[config.mk]
export PLATFORM = asap7
export DESIGN_NAME = blink_sequencer
export DESIGN_NICKNAME = d
export VERILOG_FILES = /design/src/rtl/blink_seq_pkg.sv /design/src/rtl/tick_prescaler.sv /design/src/rtl/blink_sequencer.sv
export SDC_FILE = /design/constraint.sdc
export NUM_CORES = 1
export LEC_CHECK = 0
export ABC_AREA = 1
export BUFFER_PORTS_ARGS = -buffer_cell BUFx2_ASAP7_75t_R
export CAP_MARGIN = 30
export CORE_ASPECT_RATIO = 0.7
export CORE_MARGIN = 2
export CORE_UTILIZATION = 30
export CORNER = WC
export CTS_BUF_LIST = BUFx16f_ASAP7_75t_R
export DETAILED_ROUTE_END_ITERATION = 8
export PLACE_DENSITY = 0.53
export SETUP_SLACK_MARGIN = 40.0
export SLEW_MARGIN = 30
export SYNTH_ARGS = -nofsm -noshare
export SYNTH_HDL_FRONTEND = slang
export SYNTH_HIERARCHICAL = 1
export SYNTH_MINIMUM_KEEP_SIZE = 0
export SYNTH_SLANG_ARGS = --single-unit
[constraint.sdc]
# times in ps, capacitances in fF
create_clock -name clk -period 1839 [get_ports clk]
set_clock_uncertainty 10 [all_clocks]
set_input_delay 367.8 -clock clk [delete_from_list [all_inputs] [get_ports clk]]
set_output_delay 367.8 -clock clk [all_outputs]
set_load 2 [all_outputs]
[src/rtl/blink_seq_pkg.sv]
// Shared types and helpers for the LED blink sequencer.
//   state_t      : sequencer FSM states
//   presc_width  : counter width needed for a modulo-DIV prescaler
package blink_seq_pkg;

  typedef enum logic [1:0] {IDLE, ON, OFF, DONE} state_t;

  localparam int unsigned TickDivDefault = 1000;

  // Width of a counter spanning 0..div-1; never less than one bit.
  function automatic int unsigned presc_width(int unsigned div);
    return (div < 2) ? 1 : $clog2(div);
  endfunction

  localparam int unsigned PrescWDefault = presc_width(TickDivDefault);

endpackage

[src/rtl/tick_prescaler.sv]
// Modulo-DIV up-counter producing one tick per DIV clock cycles.
//   clk  : clock
//   rst  : asynchronous active-high reset (count to 0)
//   clr  : synchronous clear, takes priority over counting
//   tick : high while the count equals DIV-1
module tick_prescaler
  import blink_seq_pkg::*;
#(
  parameter int unsigned DIV = TickDivDefault
) (
  input  logic clk,
  input  logic rst,
  input  logic clr,
  output logic tick
);

  localparam int unsigned CntW = presc_width(DIV);
  localparam logic [CntW-1:0] CntMax = CntW'(DIV - 1);

  logic [CntW-1:0] cnt_q, cnt_d;

  always_comb begin
    cnt_d = cnt_q + CntW'(1);
    if (clr || (cnt_q == CntMax)) begin
      cnt_d = '0;
    end
  end

  always_ff @(posedge clk or posedge rst) begin
    if (rst) begin
      cnt_q <= '0;
    end else begin
      cnt_q <= cnt_d;
    end
  end

  assign tick = (cnt_q == CntMax);

endmodule

[src/rtl/blink_sequencer.sv]
// Sequences an LED through reps ON/OFF pairs, each phase a whole number of
// prescaled ticks, with a start/busy/done handshake.
//   clk, rst            : clock, asynchronous active-high reset
//   start               : request, sampled only in IDLE
//   abort               : cancels an active ON/OFF sequence
//   on_ticks, off_ticks : phase lengths in ticks (0 behaves as 1)
//   reps                : number of ON+OFF pairs (0 goes straight to DONE)
//   led, busy, done     : registered outputs
module blink_sequencer
  import blink_seq_pkg::*;
#(
  parameter int unsigned TICK_DIV = TickDivDefault,
  parameter int unsigned DUR_W    = 8,
  parameter int unsigned REP_W    = 4
) (
  input  logic             clk,
  input  logic             rst,
  input  logic             start,
  input  logic             abort,
  input  logic [DUR_W-1:0] on_ticks,
  input  logic [DUR_W-1:0] off_ticks,
  input  logic [REP_W-1:0] reps,
  output logic             led,
  output logic             busy,
  output logic             done
);

  state_t           state_q, state_d;
  logic [DUR_W-1:0] on_q, on_d;
  logic [DUR_W-1:0] off_q, off_d;
  logic [REP_W-1:0] rem_q, rem_d;
  logic [DUR_W-1:0] phase_q, phase_d;
  logic             led_q, led_d;
  logic             busy_q, busy_d;
  logic             done_q, done_d;
  logic             tick;
  logic             presc_clr;

  tick_prescaler #(
    .DIV (TICK_DIV)
  ) u_prescaler (
    .clk  (clk),
    .rst  (rst),
    .clr  (presc_clr),
    .tick (tick)
  );

  always_comb begin
    state_d = state_q;
    on_d    = on_q;
    off_d   = off_q;
    rem_d   = rem_q;
    phase_d = phase_q;

    unique case (state_q)
      IDLE: begin
        if (start && !abort) begin
          on_d    = (on_ticks == '0) ? DUR_W'(1) : on_ticks;
          off_d   = (off_ticks == '0) ? DUR_W'(1) : off_ticks;
          rem_d   = reps;
          state_d = (reps != '0) ? ON : DONE;
        end
      end
      ON: begin
        if (abort) begin
          state_d = IDLE;
        end else if (tick) begin
          if (phase_q == on_q - DUR_W'(1)) begin
            state_d = OFF;
          end else begin
            phase_d = phase_q + DUR_W'(1);
          end
        end
      end
      OFF: begin
        if (abort) begin
          state_d = IDLE;
        end else if (tick) begin
          if (phase_q == off_q - DUR_W'(1)) begin
            rem_d   = rem_q - REP_W'(1);
            state_d = (rem_d != '0) ? ON : DONE;
          end else begin
            phase_d = phase_q + DUR_W'(1);
          end
        end
      end
      DONE: begin
        state_d = IDLE;
      end
      default: begin
        state_d = IDLE;
      end
    endcase

    // Restart tick timing on every phase boundary so phases are exact.
    presc_clr = (state_d != state_q);
    if (presc_clr) begin
      phase_d = '0;
    end

    // Outputs are registered from the next state, so they align with it.
    led_d  = (state_d == ON);
    busy_d = (state_d != IDLE);
    done_d = (state_d == DONE);
  end

  always_ff @(posedge clk or posedge rst) begin
    if (rst) begin
      state_q <= IDLE;
      on_q    <= '0;
      off_q   <= '0;
      rem_q   <= '0;
      phase_q <= '0;
      led_q   <= 1'b0;
      busy_q  <= 1'b0;
      done_q  <= 1'b0;
    end else begin
      state_q <= state_d;
      on_q    <= on_d;
      off_q   <= off_d;
      rem_q   <= rem_d;
      phase_q <= phase_d;
      led_q   <= led_d;
      busy_q  <= busy_d;
      done_q  <= done_d;
    end
  end

  assign led  = led_q;
  assign busy = busy_q;
  assign done = done_q;

endmodule

==> run summary, run 1 <==
==========================================================================================
Outcome                                                                       finished, final reports clean
I/O pin count                                                                           27
Cell with the most instances after synthesis                                         INVx1
Cell types with the highest counts after synthesis                            INVx1 (61), NOR2x1 (54), DFFASRHQNx1 (43), NAND2x1 (29)
Core Box Area                                                                    156 sq um
Number of DRC markers after the initial detailed-route iteration                        90
Unrepaired setup endpoints after global routing                                      false
Post-detailed-routing wire length                                                   866 um
Area growth from synthesis to final layout                                           14.9%
Overflow after GRT                                                                       0
Count of yosys warnings during synthesis                                                33
Period utilisation layout                                                            55.6%
Worst path slowest cell                                                              BUFx2
Fmax achieved                                                                    0.977 GHz
Avg Vias per Cell                                                                     5.92
Post-DR wirelength/cell                                                            1.66 um
Final hold viol count                                                                    0
Final setup fails                                                                        0
Remaining antenna violation count                                                        0
Number of stages on the worst setup path                                                13
Area of the die                                                                  282 sq um
Reported max-cap violation count                                                         0
Post-synthesis area per instance                                               0.130 sq um
Post-Place Cell Area                                                            54.3 sq um
Cell Rows                                                                               38
CP arrival                                                                         1055 ps
Via count of the first global-routing pass                                            2850
Fraction of final layout cells with drive strength greater than 1                    21.7%
Type of the most critical hold path                                                reg2reg
Leakage power of the design                                                         523 nW
Post-cts resize count                                                                    0
Wire length of the first global-routing pass                                       1420 um
Cell type with the largest total area after synthesis                          DFFASRHQNx1
Count of hold buffers inserted by post-cts repair                                        0
Placer congestion estimate                                                           0.546
Top Family by Delay on Critical Path                                          buffers and inverters
DRT Pass-1 Iters                                                                         2
Pin slew with the least headroom to its limit                                       208 ps
Chip width                                                                         19.2 um
Category of the worst setup path launch point                                   input port
Largest net degree at the start of global routing                                       31
Post-route design area                                                          56.1 sq um
Post-CTS setup repair buffer count                                                       0
Worst path cell trace                                                         BUFx2, INVx1, AND4x1, BUFx2, INVx1, OR5x1, OAI21x1, NOR3x1, OAI21x1, BUFx2, INVx1, OAI21x1, NOR2x1
Required time at the worst-slack endpoint                                          1871 ps
Sequential element share of the synthesized area                                     33.4%
Starting density of the core                                                         31.3%
CP endpoint kind                                                                  register
Root Buffer Master                                                                 BUFx16f
Number of buffer cells added on primary ports                                           26
Max-slew headroom at the worst pin                                                   35.1%
Area contributors post-synth                                                  DFFASRHQNx1 (33%), NOR2x1 (9.7%), OAI21x1 (6.7%), NAND3x1 (5.6%), INVx1 (5.5%)
Largest buffer count on any clock path                                                   2
Async S/R FF share, synth                                                             100%
Post-route setup TNS                                                                  0 ps
Register-to-register setup slack                                                   1055 ps
Global-route usage over all layers                                                   3.91%
Placed instance count                                                                  514
Register-to-Register Path Depth                                                         16
Number of antenna diodes                                                                 0
Post-synthesis register bit count                                                       43
Via count                                                                             3088
Path type of the worst setup path                                                   in2reg
Hold path cells                                                                          1
Power per Cell Area                                                           1340 nW/um^2
Proportion of netlist area held by the largest area contributor                      33.4%
Placed wire-length estimate after detailed placement                                724 um
Die Height                                                                         14.7 um
Tmin final                                                                         1023 ps
Crit path buf inv count                                                                  6
TritonCTS sink count                                                                    43
Synthesized cell area                                                           48.8 sq um
Clock tree from TritonCTS                                                             done
Post-layout instance count excluding filler cells                                      522
Remaining routing DRC violations                                                         0
Total count of max-transition violations in the final report                             0
Total CTS buffers                                                                        5
Post-synthesis instance total                                                          375
VDD IR-drop max                                                                   0.394 mV
Largest stage delay on the critical path                                            103 ps
Clock edge transition at the registers on the reported setup and hold paths          15 ps
Clock insertion delay at the later pin of the skew report                            56 ps
Final net count                                                                        469
H-tree lvl count                                                                         2
Number of distinct library cells after synthesis                                        31
Maximum fanout along the worst path                                                     30
Most used flip-flop cell after synthesis                                       DFFASRHQNx1
==========================================================================================
sequential cells by signal, summed over array words and instances (netlist names):
| signal | cells |
|---|---|
| state_q | 2 |
| led | 1 |
| busy | 1 |
| phase_q | 8 |
| done | 1 |
| off_q | 8 |
| on_q | 8 |
| rem_q | 4 |
| u_prescaler/cnt_q | 10 |
cells in the final DEF (no fill, tap or decap), types with 5 or more instances in the layout:
cell type,instances
INVx1,60
NOR2x1,54
DFFASRHQNx1,43
TIEHIx1,43
NAND2x1,29
OAI21x1,28
AO21x1,28
BUFx2,28
NAND3x1,17
AND2x2,16
AOI21x1,16
NOR2x2,13
XOR2x2,10
NOR3x1,8
AND3x1,8
NAND2x2,6
INVx2,6
BUFx16f,5
cell type report:
| class | instances | area (sq um) |
|---|---|---|
| clock buffers | 5 | 1.60 |
| fillers | 774 | 99.6 |
| flip-flops and latches | 43 | 16.3 |
| inverters | 64 | 2.90 |
| clock inverters | 3 | 0.175 |
| repair buffers | 30 | 2.39 |
| well taps | 76 | 2.22 |
| tie cells | 43 | 1.88 |
| multi-input cells | 258 | 28.6 |
per-stage QoR:
step	power, mW	utilization [%]	worst slack, ps	hold slack, ps
2_1_floorplan	0.0492	-	1044	89.1
3_3_place_gp	0.0516	34.6	759	100
3_5_place_dp	0.0520	34.9	746	95.9
4_1_cts	0.0760	36.0	808	97.8
5_1_grt	0.0785	36.0	783	106
6_report	0.0753	36.0	816	99.8
final timing paths:
check,startpoint,end
setup reg to reg,off_q[1],u_prescaler/cnt_q[6]
hold reg to reg,on_q[0],on_q[0]
setup / recovery,abort,u_prescaler/cnt_q[5]
min in group asynchronous,rst,rem_q[1]
hold / removal,on_q[0],on_q[0]
max in group asynchronous,rst,on_q[4]
power breakdown:
group          total [mW]  switching, mW  internal [mW]
sequential         0.0241        0.00433         0.0197
combinational      0.0275         0.0155         0.0116
clock              0.0237        0.00869         0.0150
total              0.0753         0.0285         0.0462
cell families after synthesis:
| family | share of synthesized area (%) |
|---|---|
| flip-flops | 33.4 |
| AO/OA/AOI/OAI | 17.4 |
| other | 0.179 |
| XOR/XNOR | 4.99 |
| buffers and inverters | 7.80 |
| AND/OR/NAND/NOR | 36.2 |
layer usage:
layer  up-vias  global-route usage, %  routed length (um)
M3          84                   6.89                 381
M1        1276                      -                   -
M2        1706                   9.74                 407
M6           0                      0                   0
M4          22                   1.51                  49
M5           0                   1.07                  28
M7           -                      0                   0
Note: power is estimated with default switching activity, not from simulation.
==> run 2, diff against run 1 <==
- PLACE_DENSITY: 0.53 -> 0.54
- clock period: 1839 -> 928 ps (I/O delays scaled with it)
==> run summary, run 2 (synthesis gave the netlist of run 1 again) <==
==========================================================================================
Outcome                                                                       finished, final reports clean   unchanged
TritonCTS sink count                                                                    43   unchanged
Avg Vias per Cell                                                                     5.99   was 5.92
Count of hold buffers inserted by post-cts repair                                        0   unchanged
Path type of the worst setup path                                                  reg2reg   was in2reg
Overflow after GRT                                                                       0   unchanged
Via count                                                                             3123   was 3088
Leakage power of the design                                                         517 nW   was 523 nW
Root Buffer Master                                                                 BUFx16f   unchanged
Final net count                                                                        468   was 469
CP arrival                                                                          721 ps   was 1055 ps
Number of buffer cells added on primary ports                                           26   unchanged
Crit path buf inv count                                                                  2   was 6
Fmax achieved                                                                     1.42 GHz
End-of-flow core utilization                                                         35.8%   was 36.0%
Starting density of the core                                                         31.3%   unchanged
Max-slew headroom at the worst pin                                                   37.6%   was 35.1%
Cell Rows                                                                               38   unchanged
Maximum fanout along the worst path                                                     10   was 30
Fraction of final layout cells with drive strength greater than 1                    21.6%   was 21.7%
Wire length of the first global-routing pass                                       1440 um   was 1420 um
Post-cts resize count                                                                    0   unchanged
Post-detailed-routing wire length                                                   857 um   was 866 um
Placed wire-length estimate after detailed placement                                704 um   was 724 um
Post-route setup TNS                                                                  0 ps   unchanged
Setup ws final                                                                      222 ps   was 816 ps
Remaining antenna violation count                                                        0   unchanged
Largest net degree at the start of global routing                                       30   was 31
CP endpoint kind                                                                  register   unchanged
Pin slew with the least headroom to its limit                                       200 ps   was 208 ps
Required time at the worst-slack endpoint                                           943 ps   was 1871 ps
Largest buffer count on any clock path                                                   2   unchanged
Tmin final                                                                          706 ps
Post-layout instance count excluding filler cells                                      521   was 522
Worst Setup Slack post-DPL                                                          180 ps   was 746 ps
Total CTS buffers                                                                        5   unchanged
Register-to-register setup slack                                                    222 ps   was 1055 ps
WL M2                                                                               422 um   was 407 um
Post-CTS setup repair buffer count                                                       0   unchanged
Via count of the first global-routing pass                                            2977   was 2850
Total count of max-transition violations in the final report                             0   unchanged
DRT Pass-1 Iters                                                                         3   was 2
Final hold viol count                                                                    0   unchanged
Worst path slowest cell                                                        DFFASRHQNx1   was BUFx2
Wire length on M3                                                                   346 um   was 381 um
Area growth from synthesis to final layout                                           14.4%   was 14.9%
M4 wire length                                                                       47 um   was 49 um
Post-DR wirelength/cell                                                            1.64 um   was 1.66 um
Most common cell after layout, fill and taps aside                                   INVx1   unchanged
Highest signal layer in the routed design                                               M5   unchanged
Chip width                                                                         19.2 um   unchanged
Placer congestion estimate                                                           0.563   was 0.546
Final setup fails                                                                        0   unchanged
VDD IR-drop max                                                                   0.984 mV   was 0.394 mV
Reported max-cap violation count                                                         0   unchanged
Global-route usage over all layers                                                   3.94%   was 3.91%
H-tree lvl count                                                                         2   unchanged
Placed instance count                                                                  513   was 514
Clock tree from TritonCTS                                                             done   unchanged
# fillers                                                                              771   was 774
I/O pin count                                                                           27   unchanged
Unrepaired setup endpoints after global routing                                      false   unchanged
Area of the die                                                                  282 sq um   unchanged
Type of the most critical hold path                                                reg2reg   unchanged
Power per Cell Area                                                           2660 nW/um^2   was 1340 nW/um^2
Worst path cell trace                                                         NAND3x2, NOR2x1, AOI211x1, NOR2x1, AND2x4, NAND2x2, INVx1, AO21x1, AOI21x1, OAI21x1, BUFx2, AOI21x1, OA21x2   was BUFx2, INVx1, AND4x1, BUFx2, INVx1, OR5x1, OAI21x1, NOR3x1, OAI21x1, BUFx2, INVx1, OAI21x1, NOR2x1
Category of the worst setup path launch point                                     register   was input port
Period utilisation layout                                                            76.1%
Core Box Area                                                                    156 sq um   unchanged
Top library cells by usage in the layout, fill and taps aside                 INVx1 (60), NOR2x1 (54), DFFASRHQNx1 (43), TIEHIx1 (43)   was INVx1 (60), NOR2x1 (54), DFFASRHQNx1 (43), TIEHIx1 (43), NAND2x1 (29)
Number of DRC markers after the initial detailed-route iteration                        94   was 90
Largest stage delay on the critical path                                            136 ps   was 103 ps
Number of antenna diodes                                                                 0   unchanged
Flip-flop count of the largest register, all copies and words added                     10   unchanged
Top Family by Delay on Critical Path                                          compound AO/OA/AOI/OAI gates   was buffers and inverters
Register containing the most flip-flops in the final layout                   u_prescaler/cnt_q   unchanged
Remaining routing DRC violations                                                         0   unchanged
Overall Power                                                                     0.149 mW   was 0.0753 mW
Die Height                                                                         14.7 um   unchanged
Clock insertion delay at the later pin of the skew report                            58 ps   was 56 ps
Clock edge transition at the registers on the reported setup and hold paths          15 ps   about the same
==========================================================================================
run 2: path summary, 6_finish.rpt:
check,startpoint,to,cells after the start
min in group asynchronous,rst,rem_q[2],2
worst min register to register,on_q[0],on_q[0],1
max in group asynchronous,rst,off_q[6],3
worst max register to register,off_q[1],u_prescaler/cnt_q[2],13
worst max-delay path,off_q[1],u_prescaler/cnt_q[2],13
worst min-delay path,on_q[0],on_q[0],1
run 2: where the power goes:
group	internal (mW)	leakage (nW)	total [mW]	switching, mW
combinational	0.0227	388	0.0537	0.0306
sequential	0.0390	91.0	0.0478	0.00873
clock	0.0298	37.8	0.0471	0.0173
total	0.0915	517	0.149	0.0566
run 2: area by class of cell:
class                   instances  area, sq um  share of cell area [%]
repair buffers                 29         2.11                    3.79
clock buffers                   5         1.60                    2.87
tie cells                      43         1.88                    3.37
flip-flops and latches         43         16.3                    29.2
well taps                      76         2.22                    3.97
inverters                      64         2.90                    5.20
clock inverters                 3        0.190                   0.340
multi-input cells             258         28.6                    51.2
run 2: metrics by stage:
step,hold WS (ps),instance area (sq um)
4_1_cts,93.7,55.8
3_3_place_gp,93.7,54.0
5_1_grt,98.0,55.8
6_report,93.4,55.8
2_1_floorplan,89.1,50.6
3_5_place_dp,93.6,54.0
run 2: worst reg2reg max path: cells and delay by family, from the launching register on:
family	cells	stage delay, ps
flip-flops	1	136
buffers and inverters	2	91
AND/OR/NAND/NOR	5	197
AO/OA/AOI/OAI	6	240
run 2: per-layer routing:
layer	GRT usage (%)	vias up
M1	-	1275
M2	10.2	1729
M3	6.46	98
M4	1.47	21
M5	1.29	0
M6	0	0
M7	0	-
